[config.mk]
export PLATFORM = ihp-sg13g2
export DESIGN_NAME = alu_seq
export DESIGN_NICKNAME = d
export VERILOG_FILES = /design/src/rtl/alu_seq.sv
export SDC_FILE = /design/constraint.sdc
export NUM_CORES = 1
export LEC_CHECK = 0
export BUFFER_PORTS_ARGS = -buffer_cell sg13g2_buf_1
export CAP_MARGIN = 10
export CORE_MARGIN = 22
export CORE_UTILIZATION = 29
export CTS_CLUSTER_SIZE = 7
export DETAILED_ROUTE_END_ITERATION = 8
export PLACE_DENSITY_LB_ADDON = 0.08
export SLEW_MARGIN = 20
export SYNTH_ARGS = -nofsm -noshare
export SYNTH_HDL_FRONTEND = slang
export SYNTH_SLANG_ARGS = --single-unit
[constraint.sdc]
create_clock -name clk -period 3.9 [get_ports clk]
set_clock_uncertainty 0.1 [all_clocks]
set_input_delay 0.195 -clock clk [delete_from_list [all_inputs] [get_ports clk]]
set_output_delay 0.195 -clock clk [all_outputs]
set_load 0.005 [all_outputs]
[src/rtl/alu_seq.sv]
// ---------------------------------------------------------------------------
// alu_seq -- registered, parametrised sequential ALU for the TurtleMCU datapath
//
// Sits between register-file read and writeback. A request is taken with a
// valid/ready handshake, executed in one cycle (logic/arith/rotate ops) or
// iteratively (variable shifts, optional multiplier), and the result is
// presented with a second valid/ready handshake. The core stalls on
// in_ready / out_valid.
//
// Optional feature macro: ALU_MUL_EN
//   defined   -> op 12 (MUL) is a WIDTH-cycle unsigned shift-add multiplier
//   undefined -> no multiplier datapath; op 12 behaves as a reserved op
//
// Ports:
//   clk        rising-edge clock
//   rst        asynchronous active-high reset (aborts any operation)
//   in_valid   request valid
//   in_ready   block can accept a request this cycle
//   op[3:0]    operation select
//   arg_a      operand A
//   arg_b      operand B (shift amount = arg_b[SHW-1:0])
//   out_valid  result valid
//   out_ready  consumer accepts the result
//   out        result
//   carry      carry/borrow of the completed op
//   zero       out == 0 for the completed op
//   neg        out[WIDTH-1] for the completed op
//   flag_c     sticky carry, carry-in for ADC/SBC
// ---------------------------------------------------------------------------
module alu_seq #(
  parameter int WIDTH = 8
) (
  input  logic             clk,
  input  logic             rst,
  input  logic             in_valid,
  output logic             in_ready,
  input  logic [3:0]       op,
  input  logic [WIDTH-1:0] arg_a,
  input  logic [WIDTH-1:0] arg_b,
  output logic             out_valid,
  input  logic             out_ready,
  output logic [WIDTH-1:0] out,
  output logic             carry,
  output logic             zero,
  output logic             neg,
  output logic             flag_c
);

  // Shift-amount field width; derived from WIDTH, never overridden.
  localparam int SHW = $clog2(WIDTH);
  // Iteration counter must also hold WIDTH itself for the multiplier.
  localparam int CW  = SHW + 1;

  typedef enum logic [3:0] {
    OP_ADD  = 4'd0,
    OP_SUB  = 4'd1,
    OP_AND  = 4'd2,
    OP_OR   = 4'd3,
    OP_NOT  = 4'd4,
    OP_XOR  = 4'd5,
    OP_ROL1 = 4'd6,
    OP_ROR1 = 4'd7,
    OP_ADC  = 4'd8,
    OP_SBC  = 4'd9,
    OP_SHL  = 4'd10,
    OP_SHR  = 4'd11,
    OP_MUL  = 4'd12
  } op_e;

  typedef enum logic [1:0] {
    S_IDLE,
    S_BUSY,
    S_DONE
  } state_e;

  state_e state_q, state_d;

  // ------------------------------------------------------------------------
  // Request decode
  // ------------------------------------------------------------------------
  logic           accept;
  logic [SHW-1:0] amt;
  logic           is_shift;
  logic           is_mul;
  logic           multi;

  assign amt      = arg_b[SHW-1:0];
  assign is_shift = ((op == OP_SHL) || (op == OP_SHR)) && (amt != '0);

`ifdef ALU_MUL_EN
  assign is_mul = (op == OP_MUL);
`else
  assign is_mul = 1'b0;
`endif

  // Ops that go through BUSY; everything else lands in DONE directly.
  assign multi  = is_shift | is_mul;
  assign accept = in_valid & in_ready;

  // ------------------------------------------------------------------------
  // Single-cycle ALU, evaluated on the request operands. ADC/SBC take the
  // sticky flag_c as it stands at the accept edge, which in DONE is the
  // carry of the result being consumed.
  // ------------------------------------------------------------------------
  logic [WIDTH-1:0] alu_res;
  logic             alu_c;

  // NOTE: every signal assigned in a combinational block gets a default first,
  // so no path through the case statement can leave it unassigned (latch).
  always_comb begin
    alu_res = '0;
    alu_c   = 1'b0;
    case (op)
      OP_ADD:  {alu_c, alu_res} = {1'b0, arg_a} + {1'b0, arg_b};
      // Bit WIDTH of the (WIDTH+1)-bit difference is the borrow (B > A).
      OP_SUB:  {alu_c, alu_res} = {1'b0, arg_a} - {1'b0, arg_b};
      OP_AND:  alu_res = arg_a & arg_b;
      OP_OR:   alu_res = arg_a | arg_b;
      OP_NOT:  alu_res = ~arg_a;
      OP_XOR:  alu_res = arg_a ^ arg_b;
      OP_ROL1: begin
        alu_res = {arg_a[WIDTH-2:0], arg_a[WIDTH-1]};
        alu_c   = arg_a[WIDTH-1];
      end
      OP_ROR1: begin
        alu_res = {arg_a[0], arg_a[WIDTH-1:1]};
        alu_c   = arg_a[0];
      end
      OP_ADC:  {alu_c, alu_res} = {1'b0, arg_a} + {1'b0, arg_b}
                                  + {{WIDTH{1'b0}}, flag_c};
      // Borrow out of the WIDTH+1 subtraction equals (B + flag_c) > A.
      OP_SBC:  {alu_c, alu_res} = {1'b0, arg_a} - {1'b0, arg_b}
                                  - {{WIDTH{1'b0}}, flag_c};
      // Only reached here for a zero shift amount: pass A, no carry.
      OP_SHL,
      OP_SHR:  alu_res = arg_a;
      // Reserved ops (and MUL when the multiplier is not built).
      default: begin
        alu_res = '0;
        alu_c   = 1'b0;
      end
    endcase
  end

  // ------------------------------------------------------------------------
  // Iterative datapath (BUSY)
  // ------------------------------------------------------------------------
  logic [3:0]       op_q;     // op of the in-flight multi-cycle request
  logic [CW-1:0]    cnt_q;    // iterations remaining, including this one
  logic [WIDTH-1:0] sh_q;     // shift working register
  logic [WIDTH-1:0] sh_next;
  logic             sh_bit;   // bit leaving sh_q this iteration
  logic             last_step;
  logic [WIDTH-1:0] step_res;
  logic             step_c;

  assign last_step = (cnt_q == CW'(1));

  always_comb begin
    if (op_q == OP_SHL) begin
      sh_next = {sh_q[WIDTH-2:0], 1'b0};
      sh_bit  = sh_q[WIDTH-1];
    end else begin
      sh_next = {1'b0, sh_q[WIDTH-1:1]};
      sh_bit  = sh_q[0];
    end
  end

`ifdef ALU_MUL_EN
  // Shift-add multiplier: prod_q starts as {0, B}; each step adds A into the
  // upper half when the current LSB is set, then shifts the whole product
  // right by one. After WIDTH steps prod_q holds A*B.
  logic [WIDTH-1:0]   mcand_q;
  logic [2*WIDTH-1:0] prod_q;
  logic [2*WIDTH-1:0] prod_next;
  logic [WIDTH:0]     prod_sum;

  always_comb begin
    prod_sum  = {1'b0, prod_q[2*WIDTH-1:WIDTH]}
              + (prod_q[0] ? {1'b0, mcand_q} : {(WIDTH+1){1'b0}});
    prod_next = {prod_sum, prod_q[WIDTH-1:1]};
  end
`endif

  always_comb begin
    step_res = sh_next;
    step_c   = sh_bit;
`ifdef ALU_MUL_EN
    if (op_q == OP_MUL) begin
      step_res = prod_next[WIDTH-1:0];
      step_c   = |prod_next[2*WIDTH-1:WIDTH];
    end
`endif
  end

  // ------------------------------------------------------------------------
  // FSM
  // ------------------------------------------------------------------------
  // NOTE: sequential state uses non-blocking assignments so every register
  // samples its inputs as they were before the edge, whatever the block order.
  always_ff @(posedge clk or posedge rst) begin
    if (rst) state_q <= S_IDLE;
    else     state_q <= state_d;
  end

  always_comb begin
    state_d   = state_q;
    in_ready  = 1'b0;
    out_valid = 1'b0;
    unique case (state_q)
      S_IDLE: begin
        in_ready = 1'b1;
        if (in_valid) state_d = multi ? S_BUSY : S_DONE;
      end
      S_BUSY: begin
        if (last_step) state_d = S_DONE;
      end
      S_DONE: begin
        out_valid = 1'b1;
        // Consuming the result frees the block, so a new request can be
        // taken in the same cycle.
        in_ready  = out_ready;
        if (out_ready) begin
          if (in_valid) state_d = multi ? S_BUSY : S_DONE;
          else          state_d = S_IDLE;
        end
      end
      default: state_d = S_IDLE;
    endcase
  end

  // ------------------------------------------------------------------------
  // Result selection: flags change only on entry to DONE.
  // ------------------------------------------------------------------------
  logic             load_res;
  logic [WIDTH-1:0] res_val;
  logic             res_c;

  always_comb begin
    load_res = 1'b0;
    res_val  = alu_res;
    res_c    = alu_c;
    if (accept && !multi) begin
      load_res = 1'b1;
    end else if ((state_q == S_BUSY) && last_step) begin
      load_res = 1'b1;
      res_val  = step_res;
      res_c    = step_c;
    end
  end

  always_ff @(posedge clk or posedge rst) begin
    if (rst) begin
      out    <= '0;
      carry  <= 1'b0;
      zero   <= 1'b0;
      neg    <= 1'b0;
      flag_c <= 1'b0;
    end else if (load_res) begin
      out    <= res_val;
      carry  <= res_c;
      zero   <= (res_val == '0);
      neg    <= res_val[WIDTH-1];
      flag_c <= res_c;
    end
  end

  // ------------------------------------------------------------------------
  // Iteration registers
  // ------------------------------------------------------------------------
  always_ff @(posedge clk or posedge rst) begin
    if (rst) begin
      op_q  <= '0;
      cnt_q <= '0;
      sh_q  <= '0;
    end else if (accept && multi) begin
      op_q  <= op;
      cnt_q <= is_mul ? CW'(WIDTH) : CW'(amt);
      sh_q  <= arg_a;
    end else if (state_q == S_BUSY) begin
      cnt_q <= cnt_q - CW'(1);
      sh_q  <= sh_next;
    end
  end

`ifdef ALU_MUL_EN
  always_ff @(posedge clk or posedge rst) begin
    if (rst) begin
      mcand_q <= '0;
      prod_q  <= '0;
    end else if (accept && is_mul) begin
      mcand_q <= arg_a;
      prod_q  <= {{WIDTH{1'b0}}, arg_b};
    end else if (state_q == S_BUSY) begin
      prod_q  <= prod_next;
    end
  end
`endif

endmodule

==> results of run 1 <==
## layout make-up
class                      instances  area (µm²)
multi-input combinational        381        3783
fill                            1419       13740
inverter                          24       130.6
sequential                        28        1372
clock buffer                       5       117.9
timing repair buffer              73       529.8
## per-layer routing
metal   up-vias  track usage, %
Metal1     1740               -
Metal2     1559           14.74
Metal3       78           9.361
Metal4        0               0
Metal5        -               0
## cells in the mapped netlist (10+ instances only)
| cell | instances |
|---|---|
| o21ai_1 | 60 |
| nand2_1 | 58 |
| nor2_1 | 36 |
| buf_1 | 31 |
| a21oi_1 | 29 |
| dfrbpq_1 | 28 |
| nor2b_1 | 25 |
| inv_1 | 24 |
| nor3_1 | 17 |
| xnor2_1 | 17 |
| a221oi_1 | 15 |
| a22oi_1 | 15 |
| nand3_1 | 14 |
| nand2b_1 | 13 |
| a21o_1 | 12 |
| and2_1 | 11 |
| xor2_1 | 10 |
## per-stage QoR
stage	utilization [%]	setup slack (ns)	area (µm²)
after CTS	30.16	1.557	5933
final	30.16	1.604	5933
after global routing	30.16	1.273	5933
after detailed placement	29.56	1.402	5815
after floorplan	-	2.065	5744
after global placement	29.56	1.525	5815
## path summary, 6_finish.rpt
path / to / slack [ns] / depth (start not counted)
min in group asynchronous: state_q[0]$_DFFE_PP0P_ / 0.21 / 2
worst max register to register: zero$_DFFE_PP0P_ / 1.67 / 9
worst max-delay path: zero$_DFFE_PP0P_ / 1.60 / 12
worst min-delay path: state_q[1]$_DFFE_PP0P_ / 0.15 / 4
worst min register to register: op_q[2]$_DFFE_PP0P_ / 0.17 / 1
max in group asynchronous: zero$_DFFE_PP0P_ / 2.97 / 4
## power by group through the flow
stage / Clock (mW) / Sequential, mW / Combinational [mW]
2_1_floorplan: 0 / 0.538 / 0.252
3_3_place_gp: 0 / 0.551 / 0.337
3_5_place_dp: 0 / 0.550 / 0.334
4_1_cts: 0.167 / 0.548 / 0.334
5_1_grt: 0.175 / 0.556 / 0.372
6_report: 0.161 / 0.547 / 0.331
## worst max-delay path: stages
cell and delay [ns]:
buf_1 0.11, buf_1 0.18, inv_1 0.18, o21ai_1 0.18, a21oi_1 0.12, a21o_1 0.15, a221oi_1 0.40, o21ai_1 0.18
o21ai_1 0.17, nand4_1 0.17, nor3_2 0.11, a21o_1 0.08
## cell families after synthesis
logic type / Yosys count / synth area share [%]
AOI/OAI and AO/OA: 131 / 23.33
and+or+nand+nor: 216 / 33.48
xor gates and xnor gates: 27 / 6.823
buffers and inverters: 68 / 10.27
muxes: 7 / 2.211
DFF: 28 / 23.88
## state kept, by name, indices dropped and copies added (netlist names)
name,count
zero,1
op_q,4
out,8
flag_c,1
cnt_q,4
sh_q,8
state_q,2
## cells in the final DEF (no fill, tap or decap), types with 11 or more instances in the layout
cell type   n
a22oi_1    15
buf_1      73
dfrbpq_1   28
nand3_1    14
xnor2_1    17
nor3_1     17
nand2_1    58
nor2_1     36
o21ai_1    60
nor2b_1    25
and2_1     11
nand2b_1   13
a21o_1     12
a221oi_1   15
inv_1      24
a21oi_1    29
==> impl_metrics.csv, run 1 <==
group,metric,value,unit
place,dp.cells,506,
floorplanning,dieArea,34130,µm²
floorplanning,ioPinCount,38,
detailed_routing,metal3_length,6736,µm
power,pwr-share-seq,52.7,%
timing,setup_violations,0,
detailed_routing,wl_metal4,432,µm
cells_and_area,diodes,0,
clocking,cts_made_buffers,5,
power,switching_share,28.81,%
cells_and_area,fin_nets,537,
power,p_total,1.039,mW
clocking,clk_latency,0.14,ns
detailed_routing,avgRoutedWirePerCell,28.91,µm
clocking,hold_buffers,0,
power,power_density,175.1,nW/µm²
timing,rsz0062_at_grt,"no",
critical_path,crit_start,"arg_a[1]",
floorplanning,rows,37,
clocking,numClockSinks,28,
global_route,grt_max_degree,9,
timing,tightest_slew,0.6089,ns
logic_synthesis,netlist_instances,477,
timing,setup_tns,0,ns
clocking,clk_pin_slew,0.03,ns
floorplanning,die_w,184.7,µm
detailed_routing,first_iter_violations,219,
detailed_routing,finalWirelength,14770,µm
power,power.share.clock,15.5,%
detailed_routing,vias,3377,
power,p_switching,0.2993,mW
timing,drv_fanout,0,
power,power.internal,0.7387,mW
detailed_routing,dr.pass1.iters,4,
run_status,status,"completed",
detailed_routing,wl_metal2,7603,µm
critical_path,r2r_start,"flag_c$_DFFE_PP0P_",
logic_synthesis,ys_ff_latch,28,
place,io_buffers,37,
logic_synthesis,syn_nets,501,
logic_synthesis,synth.area.top_cells,"dfrbpq_1 (24%), o21ai_1 (9.5%), nand2_1 (7.3%)",
global_route,grt_overflow,0,
clocking,clock_path_buffers,2,
clocking,postCtsSetupBuffers,0,
clocking,ctsResizeCount,0,
critical_path,start_kind,"input pin",
cells_and_area,instances_no_fill,511,
logic_synthesis,synth_area_per_cell,12.04,µm²
detailed_routing,post-route-drc-count,0,
floorplanning,tap_cells,0,
critical_path,end_kind,"flip-flop",
logic_synthesis,ys_seq_area_share,23.88,%
power,p_leak,863.2,nW
critical_path,worst-setup-path-type,"input pin to flip-flop",
timing,period_share,58.88,%
timing,finalHoldViolCount,0,
floorplanning,fp.dieH,184.7,µm
clocking,ctsHtreeMaxLevel,2,
place,hpwlAfterDp,12300,µm
logic_synthesis,yosysWarnings,1,
logic_synthesis,synthesis.area,5744,µm²
timing,slew_headroom,75.72,%
detailed_routing,viasPerCell,6.609,
critical_path,cp_max_fo,8,
logic_synthesis,synth_top_area_cell,"dfrbpq_1",
timing,holdWs,0.1499,ns
timing,slew_viol_final,0,
power,max-vdd-ir-drop,1438,µV
min_path,hp-class,"input pin to flip-flop",
timing,fmax,0.4355,GHz
run,drv_cap,0,
min_path,min-delay-start,"out_ready",
floorplanning,start_util,29.20,%
global_route,grt.total_usage,5.870,%
timing,min_period,2.296,ns
clocking,cts-root-buf,"buf_8",
global_route,antenna_found_initial,0,
critical_path,arrival,2.22,ns
place,gp_congestion,0.4883,
cells_and_area,drive_gt1_share,2.348,%
logic_synthesis,post-synth-top-area-fraction,23.88,%
floorplanning,core-area,19670,µm²
clocking,cts_tree,"done",
detailed_routing,final_antenna_net_count,0,
critical_path,cp.required,3.83,ns
power,p_comb_share,31.8,%
cells_and_area,area_delta_synth_final,3.285,%
global_route,grt_pass1_vias,3459,
logic_synthesis,synthDistinctLibCells,33,
detailed_routing,maxUsedRoutingLayer,"Metal4",
logic_synthesis,synthFlopType,"dfrbpq_1",
global_route,grt_pass1_wl,22950,µm
No activity file was read; power rests on OpenSTA's default activity.
==> run 2, diff against run 1 <==
- clock period: 3.9 -> 2 ns (I/O delays scaled with it)
==> impl_metrics.csv, run 2 (synthesized netlist as in run 1, its figures left out) <==
group,metric,value,unit
run_status,status,"completed",
floorplanning,fp.dieH,184.7,µm
timing,period_share,97.06,%
clocking,clk_pin_slew,0.03,ns
timing,rsz0062_at_grt,"yes",
critical_path,arrival,1.87,ns
timing,slew_viol_final,0,
power,power_density,314.9,nW/µm²
timing,finalHoldViolCount,0,
detailed_routing,viasPerCell,6.180,
global_route,antenna_found_initial,0,
clocking,cts_made_buffers,5,
critical_path,r2r-end,"zero$_DFFE_PP0P_",
min_path,whs_path_depth,4,
cells_and_area,drive_gt1_share,6.747,%
min_path,hold-path-endpoint,"state_q[1]$_DFFE_PP0P_",
place,hpwlAfterDp,12660,µm
global_route,grt_overflow,0,
timing,min_period,1.941,ns
global_route,grt_max_degree,9,
global_route,grt.total_usage,5.875,%
floorplanning,core-area,19670,µm²
cells_and_area,area_delta_synth_final,15.26,%
cells_and_area,final_core_util,33.66,%
place,io_buffers,37,
critical_path,r2r_start,"flag_c$_DFFE_PP0P_",
critical_path,cp_max_fo,5,
floorplanning,tap_cells,0,
clocking,cts_tree,"done",
timing,tightest_slew,0.3429,ns
power,max-vdd-ir-drop,1823,µV
clocking,numClockSinks,28,
cells_and_area,mostFrequentLayoutCells,"buf_1 (117), o21ai_1 (60), nand2_1 (58), nor2_1 (35)",
floorplanning,dieArea,34130,µm²
cells_and_area,n_fill_cell,1408,
detailed_routing,finalWirelength,15020,µm
clocking,clock_path_buffers,2,
detailed_routing,avgRoutedWirePerCell,25.99,µm
floorplanning,ioPinCount,38,
floorplanning,start_util,29.20,%
cells_and_area,fin_nets,604,
place,gp_congestion,0.4942,
timing,setup_violations,0,
timing,setup_tns,0,ns
clocking,cts-root-buf,"buf_8",
critical_path,rrSetupSlack,0.06,ns
clocking,clk_latency,0.14,ns
critical_path,cp.required,1.93,ns
detailed_routing,post-route-drc-count,0,
detailed_routing,first_iter_violations,174,
detailed_routing,final_antenna_net_count,0,
min_path,min-delay-start,"out_ready",
cells_and_area,finish.instance_area,6621,µm²
detailed_routing,vias,3572,
critical_path,worst-setup-path-type,"flip-flop to flip-flop",
timing,holdWs,0.05982,ns
critical_path,end_kind,"flip-flop",
clocking,ctsHtreeMaxLevel,2,
floorplanning,rows,37,
timing,drv_fanout,0,
power,p_leak,826.4,nW
timing,slew_headroom,86.32,%
detailed_routing,dr.pass1.iters,4,
cells_and_area,final_common_cell,"buf_1",
critical_path,start_kind,"flip-flop",
min_path,hp-class,"input pin to flip-flop",
cells_and_area,largestRegisters,"out: 8 flops, sh_q: 8 flops",
timing,fmax,0.5151,GHz
place,place_area,6296,µm²
run,drv_cap,0,
floorplanning,die_w,184.7,µm
critical_path,r2r_cells,11,
global_route,grt_pass1_wl,23200,µm
global_route,grt_pass1_vias,3610,
cells_and_area,diodes,0,
run 2: changes by cell type in the layout (fill, tap and decap cells not counted), sizes merged:
| cell | before | now |
|---|---|---|
| buf | 78 | 145 |
run 2: layer usage:
| layer | track usage [%] | vias to the layer above | wire [µm] |
|---|---|---|---|
| Metal5 | 0 | - | 16 |
| Metal3 | 9.299 | 73 | 6809 |
| Metal2 | 14.85 | 1617 | 7889 |
| Metal4 | 0 | 4 | 308 |
| Metal1 | - | 1878 | - |
run 2: worst max-delay path by stage:
| stage | slack [ns] | start | depth (start not counted) | endpoint |
|---|---|---|---|---|
| after floorplan | 0.26 | arg_a[0] | 13 | zero$_DFFE_PP0P_ |
| after global placement | -0.24 | arg_a[1] | 13 | zero$_DFFE_PP0P_ |
| after detailed placement | -0.22 | arg_a[1] | 13 | zero$_DFFE_PP0P_ |
| after CTS | 0.004 | arg_a[2] | 13 | zero$_DFFE_PP0P_ |
| after global routing | -0.08 | arg_b[0] | 14 | zero$_DFFE_PP0P_ |
| final | 0.06 | flag_c$_DFFE_PP0P_ | 11 | zero$_DFFE_PP0P_ |
run 2: what timing repair did:
item	CTS	global route
endpoints found under the setup margin	1	3
hold buffers	0	0
pin swaps	4	11
setup buffers	3	6
gates resized for setup	1	19
run 2: layout make-up:
class	instances	area [µm²]	share of cell area, %
Sequential cell	28	1372	20.72
Multi-Input combinational cell	381	3799	57.39
Timing Repair Buffer	140	1199	18.11
Inverter	24	132.5	2.001
Clock buffer	5	117.9	1.781
run 2: stage by stage:
| step | total power [mW] | setup WS [ns] | instances |
|---|---|---|---|
| floorplan | 1.541 | 0.2603 | 477 |
| global placement | 1.766 | -0.2352 | 564 |
| detailed placement | 1.768 | -0.2223 | 564 |
| CTS | 2.089 | 0.004013 | 572 |
| global route | 2.219 | -0.08154 | 578 |
| finish | 2.085 | 0.05875 | 578 |
run 2: worst max-delay path, stage by stage (launching register included):
cell      delay, ns
dfrbpq_1       0.23
nand2_1        0.20
a221oi_1       0.20
a21oi_1        0.10
xor2_1         0.13
a221oi_1       0.17
o21ai_1        0.10
o21ai_1        0.08
and3_1         0.16
nand4_1        0.17
nor3_2         0.10
a21o_1         0.09
run 2: power by group:
part           switching (mW)  internal, mW
clock                   0.127         0.185
sequential             0.0754         0.987
combinational           0.393         0.316
